File: config.mk
export PLATFORM = ihp-sg13g2
export DESIGN_NAME = calc_sequencer
export DESIGN_NICKNAME = d
export VERILOG_FILES = /design/src/rtl/calc_sequencer.sv
export SDC_FILE = /design/constraint.sdc
export NUM_CORES = 1
export LEC_CHECK = 0
export BUFFER_PORTS_ARGS = -buffer_cell sg13g2_buf_2
export CAP_MARGIN = 20
export CORE_ASPECT_RATIO = 0.5
export CORE_MARGIN = 17
export CORE_UTILIZATION = 35
export DETAILED_ROUTE_END_ITERATION = 8
export GPL_TIMING_DRIVEN = 0
export PLACE_DENSITY = 0.47
export SYNTH_ARGS = -nofsm -noshare
export SYNTH_HDL_FRONTEND = slang
export SYNTH_SLANG_ARGS = --single-unit
File: constraint.sdc
create_clock -name CLK -period 4.65 [get_ports CLK]
set_input_delay 0.465 -clock CLK [delete_from_list [all_inputs] [get_ports CLK]]
set_output_delay 0.465 -clock CLK [all_outputs]
set_load 0.01 [all_outputs]
File: src/rtl/calc_sequencer.sv
// Keypad calculator sequencer: collects two 2-digit operands and an operator,
// drives an iterative add/sub/mul/div unit, then double-dabbles the result to BCD.
module calc_sequencer #(
  parameter logic [3:0] BLANK_CODE = 4'hF,
  parameter logic [3:0] ERR_CODE   = 4'hE
) (
  input  logic        CLK,
  input  logic        RST,
  input  logic        KEY_VALID,
  input  logic [3:0]  KEY_CODE,
  output logic        KEY_READY,
  output logic [15:0] DISP,
  output logic [2:0]  OP_CODE,
  output logic        BUSY,
  output logic        RESULT_VALID,
  output logic        NEG,
  output logic        ERR
);

  typedef enum logic [2:0] {ENTER_A, ENTER_B, EXEC, CONV, DONE} state_t;

  localparam logic [2:0] OP_SUB = 3'd2;
  localparam logic [2:0] OP_MUL = 3'd3;
  localparam logic [2:0] OP_DIV = 3'd4;

  state_t      state_q;
  logic [6:0]  opA_q, opB_q, mq_q;
  logic [1:0]  count_q;
  logic [13:0] acc_q, aux_q;
  logic [3:0]  step_q;
  logic [15:0] bcd_q;

  logic        keyFire, isDigit, isOper;
  logic [2:0]  keyOp;
  logic [6:0]  entry_d;
  logic [1:0]  count_d;
  logic [13:0] mulAcc_d;
  logic [7:0]  remShift_d, remNext_d;
  logic        remGe_d;
  logic [6:0]  quot_d;
  logic [15:0] bcdAdj_d, bcdNext_d;

  function automatic logic [15:0] showOperand(input logic [6:0] v);
    logic [3:0] tens, ones;
    tens = 4'(v / 7'd10);
    ones = 4'(v % 7'd10);
    return {BLANK_CODE, BLANK_CODE, (tens == 4'd0) ? BLANK_CODE : tens, ones};
  endfunction

  // Leading zero nibbles are blanked; the ones digit is always shown.
  function automatic logic [15:0] showResult(input logic [15:0] b);
    logic [15:0] r;
    logic        lead;
    r    = b;
    lead = 1'b1;
    for (int i = 3; i >= 1; i--) begin
      if (lead && b[4*i +: 4] == 4'd0) r[4*i +: 4] = BLANK_CODE;
      else lead = 1'b0;
    end
    return r;
  endfunction

  always_comb begin
    keyFire = KEY_VALID && KEY_READY;
    isDigit = KEY_CODE <= 4'd9;
    isOper  = (KEY_CODE >= 4'hA) && (KEY_CODE <= 4'hD);
    keyOp   = 3'(KEY_CODE - 4'd9);
    entry_d = {3'b000, KEY_CODE};
    count_d = 2'd1;
    if (count_q == 2'd1 && state_q != DONE) begin
      entry_d = 7'((state_q == ENTER_A ? opA_q : opB_q) * 7'd10) + {3'b000, KEY_CODE};
      count_d = 2'd2;
    end
    mulAcc_d   = mq_q[0] ? acc_q + aux_q : acc_q;
    remShift_d = {aux_q[6:0], mq_q[6]};
    remGe_d    = remShift_d >= {1'b0, opB_q};
    remNext_d  = remGe_d ? remShift_d - {1'b0, opB_q} : remShift_d;
    quot_d     = {mq_q[5:0], remGe_d};
    bcdAdj_d   = bcd_q;
    for (int i = 0; i < 4; i++) begin
      bcdAdj_d[4*i +: 4] = (bcd_q[4*i +: 4] >= 4'd5) ? bcd_q[4*i +: 4] + 4'd3 : bcd_q[4*i +: 4];
    end
    bcdNext_d = {bcdAdj_d[14:0], acc_q[13]};
  end

  // Clear key shares the reset path; it can only fire while the sequencer is idle.
  always_ff @(posedge CLK) begin
    if (RST || (keyFire && KEY_CODE == 4'hE)) begin
      state_q      <= ENTER_A;
      opA_q        <= '0;
      opB_q        <= '0;
      mq_q         <= '0;
      count_q      <= '0;
      acc_q        <= '0;
      aux_q        <= '0;
      step_q       <= '0;
      bcd_q        <= '0;
      OP_CODE      <= '0;
      DISP         <= {BLANK_CODE, BLANK_CODE, BLANK_CODE, 4'd0};
      BUSY         <= 1'b0;
      RESULT_VALID <= 1'b0;
      NEG          <= 1'b0;
      ERR          <= 1'b0;
      KEY_READY    <= 1'b1;
    end else begin
      RESULT_VALID <= 1'b0;
      case (state_q)
        ENTER_A, ENTER_B: begin
          if (keyFire) begin
            if (isDigit) begin
              if (state_q == ENTER_A) opA_q <= entry_d;
              else opB_q <= entry_d;
              count_q <= count_d;
              DISP    <= showOperand(entry_d);
            end else if (isOper) begin
              if (state_q == ENTER_A) begin
                OP_CODE <= keyOp;
                state_q <= ENTER_B;
                count_q <= '0;
                opB_q   <= '0;
              end else if (count_q == 2'd0) begin
                OP_CODE <= keyOp;
              end
            end else begin
              BUSY      <= 1'b1;
              KEY_READY <= 1'b0;
              step_q    <= '0;
              bcd_q     <= '0;
              if (state_q == ENTER_A) begin
                acc_q   <= {7'b0, opA_q};
                state_q <= CONV;
              end else begin
                state_q <= EXEC;
                acc_q   <= '0;
                // Divide reuses mq as dividend/quotient and aux as the remainder.
                if (OP_CODE == OP_DIV) begin
                  aux_q <= '0;
                  mq_q  <= opA_q;
                end else begin
                  aux_q <= {7'b0, opA_q};
                  mq_q  <= opB_q;
                end
              end
            end
          end
        end
        EXEC: begin
          case (OP_CODE)
            OP_MUL: begin
              acc_q  <= mulAcc_d;
              aux_q  <= aux_q << 1;
              mq_q   <= mq_q >> 1;
              step_q <= step_q + 4'd1;
              if (step_q == 4'd6) begin
                state_q <= CONV;
                step_q  <= '0;
              end
            end
            OP_DIV: begin
              if (opB_q == 7'd0) begin
                ERR          <= 1'b1;
                DISP         <= {BLANK_CODE, BLANK_CODE, ERR_CODE, ERR_CODE};
                state_q      <= DONE;
                RESULT_VALID <= 1'b1;
                BUSY         <= 1'b0;
                KEY_READY    <= 1'b1;
              end else begin
                aux_q  <= {6'b0, remNext_d};
                mq_q   <= quot_d;
                step_q <= step_q + 4'd1;
                if (step_q == 4'd6) begin
                  acc_q   <= {7'b0, quot_d};
                  state_q <= CONV;
                  step_q  <= '0;
                end
              end
            end
            OP_SUB: begin
              if (opA_q < opB_q) begin
                acc_q <= {7'b0, opB_q - opA_q};
                NEG   <= 1'b1;
              end else begin
                acc_q <= {7'b0, opA_q - opB_q};
              end
              state_q <= CONV;
            end
            default: begin
              acc_q   <= 14'(opA_q) + 14'(opB_q);
              state_q <= CONV;
            end
          endcase
        end
        CONV: begin
          acc_q  <= acc_q << 1;
          bcd_q  <= bcdNext_d;
          step_q <= step_q + 4'd1;
          if (step_q == 4'd13) begin
            DISP         <= showResult(bcdNext_d);
            state_q      <= DONE;
            RESULT_VALID <= 1'b1;
            BUSY         <= 1'b0;
            KEY_READY    <= 1'b1;
          end
        end
        DONE: begin
          if (keyFire && isDigit) begin
            opA_q   <= {3'b000, KEY_CODE};
            opB_q   <= '0;
            count_q <= 2'd1;
            OP_CODE <= '0;
            NEG     <= 1'b0;
            ERR     <= 1'b0;
            state_q <= ENTER_A;
            DISP    <= showOperand({3'b000, KEY_CODE});
          end
        end
        default: state_q <= ENTER_A;
      endcase
    end
  end

endmodule

==> qor.json, run 1 <==
{
  "status": "finished, violations left",
  "violations": "fanout limit",
  "power_frac_comb": 0.392,
  "max-slew-margin-rel": 0.755,
  "starting_utilization_of_the_core_area": 0.359,
  "yosysTopAreaCellShare": 0.301,
  "ctsRootBufferMaster": "sg13g2_buf_16",
  "grt_first_pass_wirelength_um": 72800,
  "die_height_um": 185,
  "power.switching_mw": 1.19,
  "synth.area.mux_share": 0.0507,
  "report.final.slew_viol_count": 0,
  "synth_comb_area_leader": "simple AND/OR/NAND/NOR gates",
  "clock-skew-final_ps": 20.8,
  "detail_route.drc_violations": 0,
  "path_class": "flip-flop to flip-flop",
  "dr.pass1.iters": 5,
  "worst_setup_hold_path_clk_slew_ps": 30,
  "via_count_of_the_first_global_routing_pass": 9809,
  "cp.arrival_ps": 3430,
  "yosysTopAreaCell": "sg13g2_dfrbpq_1",
  "ant_nets": 0,
  "synthesis_warning_total": 1,
  "metal2Wirelength_um": 20800,
  "vdd_drop_max_mv": 9.38,
  "worst-path-max-fanout": 8,
  "netSwitchingFraction": 0.343,
  "postLayoutCoreUtil": 0.413,
  "route.metal3.wl_um": 26100,
  "ys_dominant_reg_cell": "sg13g2_dfrbpq_1",
  "finish.net_count": 1501,
  "report.final.setup_viol": 0,
  "min-delay-path-class": "flip-flop to flip-flop",
  "layout-area-overhead-vs-synth_pct": 15.0,
  "critical_path_required_ps": 4740,
  "grt_overflow_total": 0,
  "max_clock_freq_mhz": 300,
  "cts_resized": 0,
  "synth_simple_gate_area_share": 0.283,
  "synth-compound-area-share": 0.231,
  "cts_buffers": 17,
  "buffer_ports.inserted": 28,
  "number_of_instances_in_the_synthesized_netlist": 1269,
  "post-route-period-util": 0.718,
  "num_antenna_cells": 0,
  "period_needed_ps": 3340,
  "post_cts.repair.setup_buffers": 0,
  "cts_max_level": 4,
  "cellLeakagePower_nw": 1680,
  "stdcell_area_um2": 18400,
  "number_of_well_taps": 0,
  "register_share_of_total_power": 0.370,
  "max_cap_viols": 0,
  "clk-insertion-delay-late_ps": 230,
  "dpl_cell_area_um2": 17500,
  "setup.worst_path.start_class": "flip-flop",
  "via_count": 9737,
  "floorplan.io_pins": 31,
  "endpoint_kind": "flip-flop",
  "power_density_nw_per_um2": 188,
  "grt_util_all_layers": 0.104,
  "synthMostInstantiatedCell": "sg13g2_nor2_1",
  "fin_tns_setup_ps": 0,
  "wl_um": 49000,
  "design.die.area_um2": 62200,
  "timing.critical_path.cells": "buf_8 > nor3_2 > buf_8 > buf_1 > buf_2 > buf_1 > nand3_1 > a21o_1 > nand4_1 > buf_1 > buf_2 > buf_1 > o21ai_1 > or4_1 > a21o_1 > a221oi_1 > nor4_1 > o21ai_1",
  "synth_sequential_area_ratio": 0.301,
  "routedWlPerCell_um": 32.5,
  "clock_power_share": 0.239,
  "fp.dieW_um": 336,
  "cellInternalPower_mw": 2.27,
  "share_of_the_synthesized_netlist_area_taken_by_xor_and_xnor_gates": 0.0564,
  "worst-slew-pin-transition_ps": 614,
  "largest_net_degree_at_the_start_of_global_routing": 17,
  "synth_area_leaders": "sg13g2_dfrbpq_1 30%, sg13g2_o21ai_1 7.3%, sg13g2_nor2_1 6.9%, sg13g2_a21oi_1 6.7%, sg13g2_nand2_1 6.5%",
  "cts_tree": "built",
  "drt-initial-drc-count": 724,
  "grt_setup_unrepaired": "no",
  "cts_hold_buf": 0,
  "pins_over_their_fanout_limit": 1,
  "metal4RoutedLength_um": 1760,
  "synth.top_cells.by_count": "151 x sg13g2_nor2_1, 142 x sg13g2_nand2_1, 128 x sg13g2_o21ai_1",
  "hold-worst-slack_ps": 319,
  "drive_gt1_frac": 0.0418,
  "timing.critical_path.slowest_cell_delay_ps": 320,
  "fp-row-count": 39,
  "core-area_um2": 44400,
  "avgViaCountPerCell": 6.47,
  "detailed_place_hpwl_um": 40200,
  "synth_area_um2": 16000,
  "ys_types": 36,
  "ys_seq_elements": 98,
  "finalWeightedCongestion": 0.477,
  "fin_total_pwr_mw": 3.46,
  "hold_viol": 0,
  "synthesis.area_per_instance_um2": 12.6,
  "critPathSlowestCell": "sg13g2_a221oi_1",
  "max-clock-path-buffers": 2,
  "cts.sinks": 98,
  "grt_antenna_before_repair": 0,
  "most_frequent_cell_on_the_critical_path": "sg13g2_buf_1"
}
[per-layer routing]
layer,vias to the layer above,track usage,share of wire
Metal1,4887,-,-
Metal5,-,0.00165,0.0068
Metal2,4533,0.212,0.42
Metal3,298,0.200,0.53
Metal4,19,0.00216,0.036
[worst paths after layout]
path / slack [ps] / cells past startpoint / endpoint / from
min: 320 / 2 / count_q[1] / count_q[1]
max: 1310 / 18 / DISP[6] / state_q[1]
max reg2reg: 1310 / 18 / DISP[6] / state_q[1]
min reg2reg: 320 / 2 / count_q[1] / count_q[1]
[power by group through the flow]
stage	combinational [mW]	clock [mW]	sequential (mW)
floorplan	0.893	0	1.28
global placement	1.23	0	1.29
detailed placement	1.32	0	1.29
CTS	1.33	0.846	1.28
global route	1.47	0.884	1.28
finish	1.35	0.825	1.28
[area by class of cell]
type                            instances  area, um2
Fill cell                            2934      26100
Multi-Input combinational cell        999       9910
Sequential cell                        98       4800
Buffer                                130       1020
Timing Repair Buffer                  109        842
Clock buffer                           17        771
Tie cell                               98        711
Inverter                               41        223
Clock inverter                         14       76.2
[per-stage QoR]
| stage | worst slack, ps | std cells |
|---|---|---|
| finish | 1310 | 1506 |
| detailed placement | 1360 | 1475 |
| CTS | 1350 | 1506 |
| global placement | 1910 | 1394 |
| global route | 1150 | 1506 |
| floorplan | 2480 | 1366 |
[cell families after synthesis]
kind of cell    after synthesis
other cells                   1
compound gates              363
flops                        98
mux                          39
buf+inv                     171
simple gates                535
xor+xnor                     62
[cell usage in the layout, fill, tap and decap left out]
cell type and instances:
sg13g2_a221oi_1 34, sg13g2_a21oi_1 117, sg13g2_buf_8 3, sg13g2_nor3_2 2, sg13g2_buf_4 2, sg13g2_inv_1 55, sg13g2_buf_1 199, sg13g2_nand3_1 56
sg13g2_nor4_1 14, sg13g2_a22oi_1 56, sg13g2_nand2b_1 29, sg13g2_buf_16 17, sg13g2_and4_1 5, sg13g2_mux4_1 5, sg13g2_nand3b_1 7, sg13g2_tiehi 98
sg13g2_a21oi_2 1, sg13g2_mux2_1 33, sg13g2_nor3_1 43, sg13g2_mux2_2 1, sg13g2_nor2_1 151, sg13g2_xnor2_1 42, sg13g2_and3_1 6, sg13g2_and2_1 21
sg13g2_or4_1 6, sg13g2_or2_1 15, sg13g2_a21o_1 27, sg13g2_nor2b_1 15, sg13g2_o21ai_1 128, sg13g2_nand2_2 1, sg13g2_nand4_1 18, sg13g2_nor2_2 1
sg13g2_or3_1 3, sg13g2_xor2_1 20, sg13g2_buf_2 35, sg13g2_nand2_1 142, sg13g2_dfrbpq_1 98
[sequential cells by signal (all words and copies together) (netlist names)]
signal / flops
DISP: 16
state_q: 3
bcd_q: 16
ERR: 1
mq_q: 7
step_q: 4
NEG: 1
opA_q: 7
KEY_READY: 1
count_q: 2
opB_q: 7
OP_CODE: 3
acc_q: 14
RESULT_VALID: 1
BUSY: 1
aux_q: 14
[worst max-delay path: cells and delay by family, from the launching register on]
family | cells | cell delay, ps
buf+inv | 8 | 1390
simple gates | 5 | 840
compound gates | 5 | 800
flops | 1 | 180
(Power assumes the default switching activity.)
==> inputs of run 2 (changes only) <==
==> constraint.sdc (replaced) <==
create_clock -name CLK -period 3.2 [get_ports CLK]
set_input_delay 0.32 -clock CLK [delete_from_list [all_inputs] [get_ports CLK]]
set_output_delay 0.32 -clock CLK [all_outputs]
set_load 0.01 [all_outputs]
==> run 2 against run 1 <==
Net effect:
- the run still ends with fanout limit unresolved
- final area grew 0.30%
- critical path depth rose by 2
- first-iteration DRC count is 7.5% lower
- maximum frequency up 10%
- worst hold slack about the same
==> qor.json, run 2 (synthesis results as in run 1) <==
{
  "via_count": {"value": 9740, "change": "+0.031%"},
  "postLayoutCoreUtil": {"value": 0.414, "change": "+0.00122"},
  "critical_path_buf_inv_count": {"value": 10, "change": "+2"},
  "starting_utilization_of_the_core_area": {"value": 0.359, "change": "unchanged"},
  "clock-skew-final": {"value": 20.9, "unit": "ps", "change": "+0.0433 ps"},
  "number_of_well_taps": {"value": 0, "change": "unchanged"},
  "most_frequent_cell_on_the_critical_path": "sg13g2_buf_2",
  "num_antenna_cells": {"value": 0, "change": "unchanged"},
  "clk-insertion-delay-late": {"value": 240, "unit": "ps", "change": "about the same"},
  "global_route.usage.metal4": {"value": 0.00216, "change": "unchanged"},
  "grt_util_metal2": {"value": 0.212, "change": "+0.000628"},
  "report.final.slew_viol_count": {"value": 0, "change": "unchanged"},
  "via_count_of_the_first_global_routing_pass": {"value": 9817, "change": "+0.082%"},
  "layout.area.seq": {"value": 4800, "unit": "um2", "change": "unchanged"},
  "finish.net_count": {"value": 1504, "change": "+0.20%"},
  "max_cap_viols": {"value": 0, "change": "unchanged"},
  "grt_antenna_before_repair": {"value": 0, "change": "unchanged"},
  "grt_first_pass_wirelength": {"value": 72900, "unit": "um", "change": "+0.13%"},
  "grt_overflow_total": {"value": 0, "change": "unchanged"},
  "pins_over_their_fanout_limit": {"value": 1, "change": "unchanged"},
  "dpl_cell_area": {"value": 17500, "unit": "um2", "change": "unchanged"},
  "top_regs": "DISP: 16 flops, bcd_q: 16 flops",
  "design.die.area": {"value": 62200, "unit": "um2", "change": "unchanged"},
  "buffer_ports.inserted": {"value": 28, "change": "unchanged"},
  "routedWlPerCell": {"value": 32.6, "unit": "um", "change": "+0.25%"},
  "detailed_place_hpwl": {"value": 40200, "unit": "um", "change": "unchanged"},
  "worst-slew-pin-transition": {"value": 503, "unit": "ps", "change": "-111 ps"},
  "worst_setup_slack_before_clock_tree_synthesis": {"value": -90.0, "unit": "ps", "change": "-1450 ps"},
  "critical_path_required": {"value": 3300, "unit": "ps", "change": "-1440 ps"},
  "endpoint_kind": "flip-flop",
  "cts_hold_buf": {"value": 0, "change": "unchanged"},
  "worst-path-max-fanout": {"value": 8, "change": "unchanged"},
  "layout_commonest_cell": "sg13g2_buf_1",
  "cts.sinks": {"value": 98, "change": "unchanged"},
  "largest_net_degree_at_the_start_of_global_routing": {"value": 17, "change": "unchanged"},
  "fp.dieW": {"value": 336, "unit": "um", "change": "unchanged"},
  "layout_setup_ws": {"value": 170, "unit": "ps", "change": "-1140 ps"},
  "path_class": "flip-flop to flip-flop",
  "metal4RoutedLength": {"value": 1550, "unit": "um", "change": "-12%"},
  "drt-initial-drc-count": {"value": 670, "change": "-7.5%"},
  "wl": {"value": 49200, "unit": "um", "change": "+0.45%"},
  "max-slew-margin-rel": {"value": 0.799, "change": "+0.0444"},
  "drive_gt1_frac": {"value": 0.0451, "change": "+0.00323"},
  "finalWeightedCongestion": {"value": 0.477, "change": "unchanged"},
  "area_of_the_multi_input_gates": {"value": 9920, "unit": "um2", "change": "+0.11%"},
  "ctsRootBufferMaster": "sg13g2_buf_16",
  "avgViaCountPerCell": {"value": 6.45, "change": "-0.17%"},
  "cp.arrival": {"value": 3130, "unit": "ps", "change": "-300 ps"},
  "global_route.peak_usage_layer": "Metal2",
  "metal2Wirelength": {"value": 21200, "unit": "um", "change": "+2.0%"},
  "cellLeakagePower": {"value": 1680, "unit": "nW", "change": "-0.19%"},
  "grt_util_all_layers": {"value": 0.104, "change": "+0.000153"},
  "period_needed": {"value": 3030, "unit": "ps", "change": "-308 ps"},
  "power_density": {"value": 275, "unit": "nW/um2", "change": "+46%"},
  "metal3_usage": {"value": 0.200, "change": "about the same"},
  "cts_buffers": {"value": 17, "change": "unchanged"},
  "detail_route.drc_violations": {"value": 0, "change": "unchanged"},
  "critPathSlowestCell": "sg13g2_buf_1",
  "violations": "fanout limit",
  "report.final.setup_viol": {"value": 0, "change": "unchanged"},
  "route.metal3.wl": {"value": 26200, "unit": "um", "change": "+0.13%"},
  "hold_viol": {"value": 0, "change": "unchanged"},
  "worst_setup_hold_path_clk_slew": {"value": 30, "unit": "ps", "change": "about the same"},
  "fillers": {"value": 2936, "change": "+0.068%"},
  "core-area": {"value": 44400, "unit": "um2", "change": "unchanged"},
  "max-clock-path-buffers": {"value": 2, "change": "unchanged"},
  "stdcell_area": {"value": 18400, "unit": "um2", "change": "+0.30%"},
  "leading_cell_types_in_the_layout_fill_and_taps_excluded": "198 x sg13g2_buf_1, 151 x sg13g2_nor2_1, 142 x sg13g2_nand2_1",
  "fp-row-count": {"value": 39, "change": "unchanged"},
  "die_height": {"value": 185, "unit": "um", "change": "unchanged"},
  "max_clock_freq": {"value": 330, "unit": "MHz", "change": "+10%"},
  "status": "finished, violations left",
  "setup.worst_path.start_class": "flip-flop",
  "layout-area-overhead-vs-synth_pct": 15.3,
  "cts_max_level": {"value": 4, "change": "unchanged"},
  "vdd_drop_max": {"value": 13.7, "unit": "mV", "change": "+46%"},
  "critPathTopFamily": "buffers and inverters",
  "floorplan.io_pins": {"value": 31, "change": "unchanged"},
  "min-delay-path-class": "flip-flop to flip-flop",
  "dr.pass1.iters": {"value": 5, "change": "unchanged"},
  "cts_tree": "built",
  "grt_setup_unrepaired": "no",
  "post-route-period-util": {"value": 0.947, "change": "+0.229"},
  "timing.critical_path.cells": "buf_8 > nor3_2 > buf_8 > buf_8 > buf_1 > buf_2 > buf_2 > nand3_1 > a21o_1 > nand4_1 > buf_1 > buf_2 > buf_1 > mux2_1 > o21ai_1 > and4_1 > a221oi_1 > buf_2 > nor4_1 > o21ai_1",
  "timing.critical_path.slowest_cell_delay": {"value": 210, "unit": "ps", "change": "-110 ps"},
  "ant_nets": {"value": 0, "change": "unchanged"}
}
-- run 2: changes by cell type in the layout (fill, tap and decap cells not counted) --
cell	previous run	this run
sg13g2_nor4_2	0	1
sg13g2_nor4_1	14	13
sg13g2_buf_8	3	4
sg13g2_buf_1	199	198
sg13g2_buf_2	35	38
-- run 2: power breakdown --
part,switching (mW),internal [mW]
registers,0.0528,1.80
logic,1.26,0.736
clock network,0.420,0.780
total,1.74,3.32
-- run 2: final timing paths --
kind | from | endpoint | slack (ps) | cells after the start
worst max-delay path | state_q[1] | DISP[6] | 170 | 20
worst min register to register | count_q[1] | count_q[1] | 320 | 2
worst min-delay path | count_q[1] | count_q[1] | 320 | 2
worst max register to register | state_q[1] | DISP[6] | 170 | 20
-- run 2: layout make-up --
cell class	count	area share
multi-input cells	999	0.539
flip-flops and latches	98	0.261
plain buffers	130	0.0554
repair buffers	112	0.0481
clock buffers	17	0.0419
tie cells	98	0.0386
inverters	41	0.0121
clock inverters	14	0.00414
-- run 2: per-stage QoR --
step	total power [mW]	TNS (ps)	std cells	hold slack [ps]
after global routing	5.31	0	1509	345
final	5.06	0	1509	319
after detailed placement	3.79	-171	1475	312
after floorplan	3.16	0	1366	287
after global placement	3.66	0	1394	306
after CTS	5.04	0	1508	324
-- run 2: metal layers --
metal	vias to the layer above	share of wire
Metal5	-	0.0062
Metal4	16	0.032
Metal3	301	0.53
Metal2	4537	0.43
Metal1	4886	-
-- run 2: timing repair --
action / CTS / global route
pin swaps: 1 / 1
setup buffers: 2 / 1
resized for setup: 0 / 3
endpoints found under the setup margin: 4 / 7
-- run 2: worst register-to-register path: cells and delay by family (launching register included) --
| family | cells | stage delay [ps] |
|---|---|---|
| DFF | 1 | 180 |
| AOI/OAI and AO/OA | 4 | 410 |
| buffers and inverters | 10 | 1450 |
| and+or+nand+nor | 5 | 640 |
| muxes | 1 | 210 |
==> inputs of run 3 (changes only) <==
--- a/config.mk
+++ b/config.mk
@@ -7,12 +7,15 @@
 export LEC_CHECK = 0
 export BUFFER_PORTS_ARGS = -buffer_cell sg13g2_buf_2
 export CAP_MARGIN = 20
+export CELL_PAD_IN_SITES_DETAIL_PLACEMENT = 0
+export CELL_PAD_IN_SITES_GLOBAL_PLACEMENT = 2
 export CORE_ASPECT_RATIO = 0.5
 export CORE_MARGIN = 17
 export CORE_UTILIZATION = 35
 export DETAILED_ROUTE_END_ITERATION = 8
 export GPL_TIMING_DRIVEN = 0
-export PLACE_DENSITY = 0.47
+export PLACE_DENSITY = 0.7
+export RECOVER_POWER = 50
 export SYNTH_ARGS = -nofsm -noshare
 export SYNTH_HDL_FRONTEND = slang
 export SYNTH_SLANG_ARGS = --single-unit
==> run 3 against run 2 <==
Net effect:
- highest routed layer unchanged
- the flow still finishes with violations (fanout limit)
- critical endpoint is now DISP[3]
- critical path depth is 4 lower
- final cell count stayed put
- die area unchanged
- non-clock buffer count unchanged
- core utilization decreased by 0.10 points
- first-iteration DRC count fell by 17%
==> qor.json, run 3 (synthesis results as in run 1) <==
{
  "ant_nets": {"value": 0, "change": "unchanged"},
  "metal2Wirelength": {"value": 21800, "unit": "um", "change": "+3.0%"},
  "violations": "fanout limit",
  "worst_setup_path_startpoint": "opB_q[1]",
  "grt_first_pass_wirelength": {"value": 73700, "unit": "um", "change": "+1.0%"},
  "ctsRootBufferMaster": "sg13g2_buf_16",
  "finalWeightedCongestion": {"value": 0.458, "change": "-3.9%"},
  "fp-row-count": {"value": 39, "change": "unchanged"},
  "global_route.usage.metal4": {"value": 0.000209, "change": "-0.00195"},
  "max-slew-margin-rel": {"value": 0.756, "change": "-0.0438"},
  "route.metal3.wl": {"value": 26400, "unit": "um", "change": "+0.84%"},
  "core-area": {"value": 44400, "unit": "um2", "change": "unchanged"},
  "report.final.slew_viol_count": {"value": 0, "change": "unchanged"},
  "pins_over_their_fanout_limit": {"value": 1, "change": "unchanged"},
  "power_density": {"value": 276, "unit": "nW/um2", "change": "+0.34%"},
  "top_regs": "DISP: 16 flops, bcd_q: 16 flops",
  "area_of_the_multi_input_gates": {"value": 9920, "unit": "um2", "change": "unchanged"},
  "min-delay-path-class": "flip-flop to flip-flop",
  "detailed_place_hpwl": {"value": 40400, "unit": "um", "change": "+0.48%"},
  "max_clock_freq": {"value": 331, "unit": "MHz", "change": "+0.20%"},
  "metal4RoutedLength": {"value": 1260, "unit": "um", "change": "-19%"},
  "cts_tree": "built",
  "floorplan.io_pins": {"value": 31, "change": "unchanged"},
  "report.final.setup_viol": {"value": 0, "change": "unchanged"},
  "cts_hold_buf": {"value": 0, "change": "unchanged"},
  "setup.worst_path.start_class": "flip-flop",
  "number_of_well_taps": {"value": 0, "change": "unchanged"},
  "finish.net_count": {"value": 1504, "change": "unchanged"},
  "cellLeakagePower": {"value": 1680, "unit": "nW", "change": "+0.30%"},
  "fillers": {"value": 2923, "change": "-0.44%"},
  "cp.arrival": {"value": 3130, "unit": "ps", "change": "about the same"},
  "endpoint_kind": "flip-flop",
  "design.die.area": {"value": 62200, "unit": "um2", "change": "unchanged"},
  "worst-slew-pin-transition": {"value": 613, "unit": "ps", "change": "+110 ps"},
  "die_height": {"value": 185, "unit": "um", "change": "unchanged"},
  "post-route-period-util": {"value": 0.945, "change": "-0.00189"},
  "layout.area.seq": {"value": 4800, "unit": "um2", "change": "unchanged"},
  "max-clock-path-buffers": {"value": 2, "change": "unchanged"},
  "cts.sinks": {"value": 98, "change": "unchanged"},
  "layout_commonest_cell": "sg13g2_buf_1",
  "starting_utilization_of_the_core_area": {"value": 0.359, "change": "unchanged"},
  "layout-area-overhead-vs-synth_pct": 15.1,
  "clk-insertion-delay-late": {"value": 230, "unit": "ps", "change": "about the same"},
  "fin_tns_setup": {"value": 0, "unit": "ps", "change": "unchanged"},
  "dr.pass1.iters": {"value": 5, "change": "unchanged"},
  "fp.dieW": {"value": 336, "unit": "um", "change": "unchanged"},
  "worst-path-max-fanout": {"value": 8, "change": "unchanged"},
  "critical_path_required": {"value": 3310, "unit": "ps", "change": "about the same"},
  "grt_setup_unrepaired": "no",
  "path_class": "flip-flop to flip-flop",
  "critical_path.reg2reg.startpoint": "opB_q[1]",
  "status": "finished, violations left",
  "wl": {"value": 49500, "unit": "um", "change": "+0.57%"},
  "clock-skew-final": {"value": 13.2, "unit": "ps", "change": "-7.64 ps"},
  "postLayoutCoreUtil": {"value": 0.413, "change": "-0.00102"},
  "fin_total_pwr": {"value": 5.06, "unit": "mW", "change": "about the same"},
  "drive_gt1_frac": {"value": 0.0285, "change": "-0.0166"},
  "global_route.peak_usage_layer": "Metal2",
  "num_antenna_cells": {"value": 0, "change": "unchanged"},
  "via_count": {"value": 9666, "change": "-0.76%"},
  "routedWlPerCell": {"value": 32.8, "unit": "um", "change": "+0.57%"},
  "vdd_drop_max": {"value": 6.79, "unit": "mV", "change": "-50%"},
  "buffer_ports.inserted": {"value": 28, "change": "unchanged"},
  "grt_util_metal2": {"value": 0.221, "change": "+0.00900"},
  "grt_overflow_total": {"value": 0, "change": "unchanged"},
  "hold_viol": {"value": 0, "change": "unchanged"},
  "metal3_usage": {"value": 0.204, "change": "+0.00391"},
  "avgViaCountPerCell": {"value": 6.41, "change": "-0.76%"},
  "detail_route.drc_violations": {"value": 0, "change": "unchanged"},
  "hold_start": "BUSY",
  "worst_setup_hold_path_clk_slew": {"value": 30, "unit": "ps", "change": "about the same"},
  "leading_cell_types_in_the_layout_fill_and_taps_excluded": "223 x sg13g2_buf_1, 151 x sg13g2_nor2_1, 142 x sg13g2_nand2_1",
  "via_count_of_the_first_global_routing_pass": {"value": 9988, "change": "+1.7%"},
  "cts_max_level": {"value": 4, "change": "unchanged"},
  "grt_util_all_layers": {"value": 0.106, "change": "+0.00219"},
  "period_needed": {"value": 3020, "unit": "ps", "change": "-6.03 ps"},
  "cts_buffers": {"value": 17, "change": "unchanged"},
  "grt_antenna_before_repair": {"value": 0, "change": "unchanged"},
  "largest_net_degree_at_the_start_of_global_routing": {"value": 17, "change": "unchanged"},
  "drt-initial-drc-count": {"value": 554, "change": "-17%"},
  "max_cap_viols": {"value": 0, "change": "unchanged"}
}
-- run 3: changes by cell type in the layout (fill, tap and decap cells not counted) --
cell	previous run	this run
sg13g2_buf_1	198	223
sg13g2_buf_2	38	13
-- run 3: critical path, cell delays in order (launching register included) --
cell and delay [ps]:
sg13g2_dfrbpq_1 170, sg13g2_buf_1 110, sg13g2_buf_1 240, sg13g2_buf_1 200, sg13g2_buf_1 290, sg13g2_o21ai_1 130, sg13g2_a22oi_1 140, sg13g2_nand4_1 280
sg13g2_buf_1 190, sg13g2_buf_2 130, sg13g2_buf_1 160, sg13g2_nand4_1 80, sg13g2_nand3_1 190, sg13g2_a221oi_1 250, sg13g2_o21ai_1 110, sg13g2_nor4_1 120
sg13g2_a21o_1 130
-- run 3: worst paths after layout --
check | to | slack (ps) | depth (start not counted)
worst max-delay path | DISP[3] | 180 | 16
worst min-delay path | BUSY | 310 | 2
worst max register to register | DISP[3] | 180 | 16
worst min register to register | BUSY | 310 | 2
-- run 3: layout make-up --
class                           instances  share of cell area
Sequential cell                        98               0.261
Clock buffer                           17              0.0420
Tie cell                               98              0.0387
Clock inverter                         14             0.00415
Timing Repair Buffer                  112              0.0458
Buffer                                130              0.0555
Multi-Input combinational cell        999               0.540
Inverter                               41              0.0122
-- run 3: timing repair --
action | in CTS | in global routing
setup endpoints to repair | 1 | 14
endpoints found under the hold margin | 0 | 0
gates resized for setup | 1 | 2
setup buffers | 0 | 3
pin swaps | 0 | 1
-- run 3: per-layer routing --
metal	up-vias	share of wire
Metal5	-	0.00042
Metal4	8	0.025
Metal3	233	0.53
Metal2	4547	0.44
Metal1	4878	-
-- run 3: power breakdown --
| part | internal (mW) | switching, mW | total, mW |
|---|---|---|---|
| logic | 0.729 | 1.26 | 1.99 |
| clock network | 0.780 | 0.432 | 1.21 |
| registers | 1.80 | 0.0525 | 1.86 |
| total | 3.31 | 1.75 | 5.06 |
-- run 3: stage by stage --
| step | setup slack, ps | instances | hold WS [ps] | instance area (um2) |
|---|---|---|---|---|
| finish | 176 | 1509 | 313 | 18400 |
| global route | 4.46 | 1509 | 326 | 18400 |
| CTS | 74.8 | 1506 | 315 | 18400 |
| detailed placement | 1.49 | 1475 | 315 | 17500 |
| global placement | 444 | 1394 | 303 | 16900 |
| floorplan | 1060 | 1366 | 287 | 16700 |
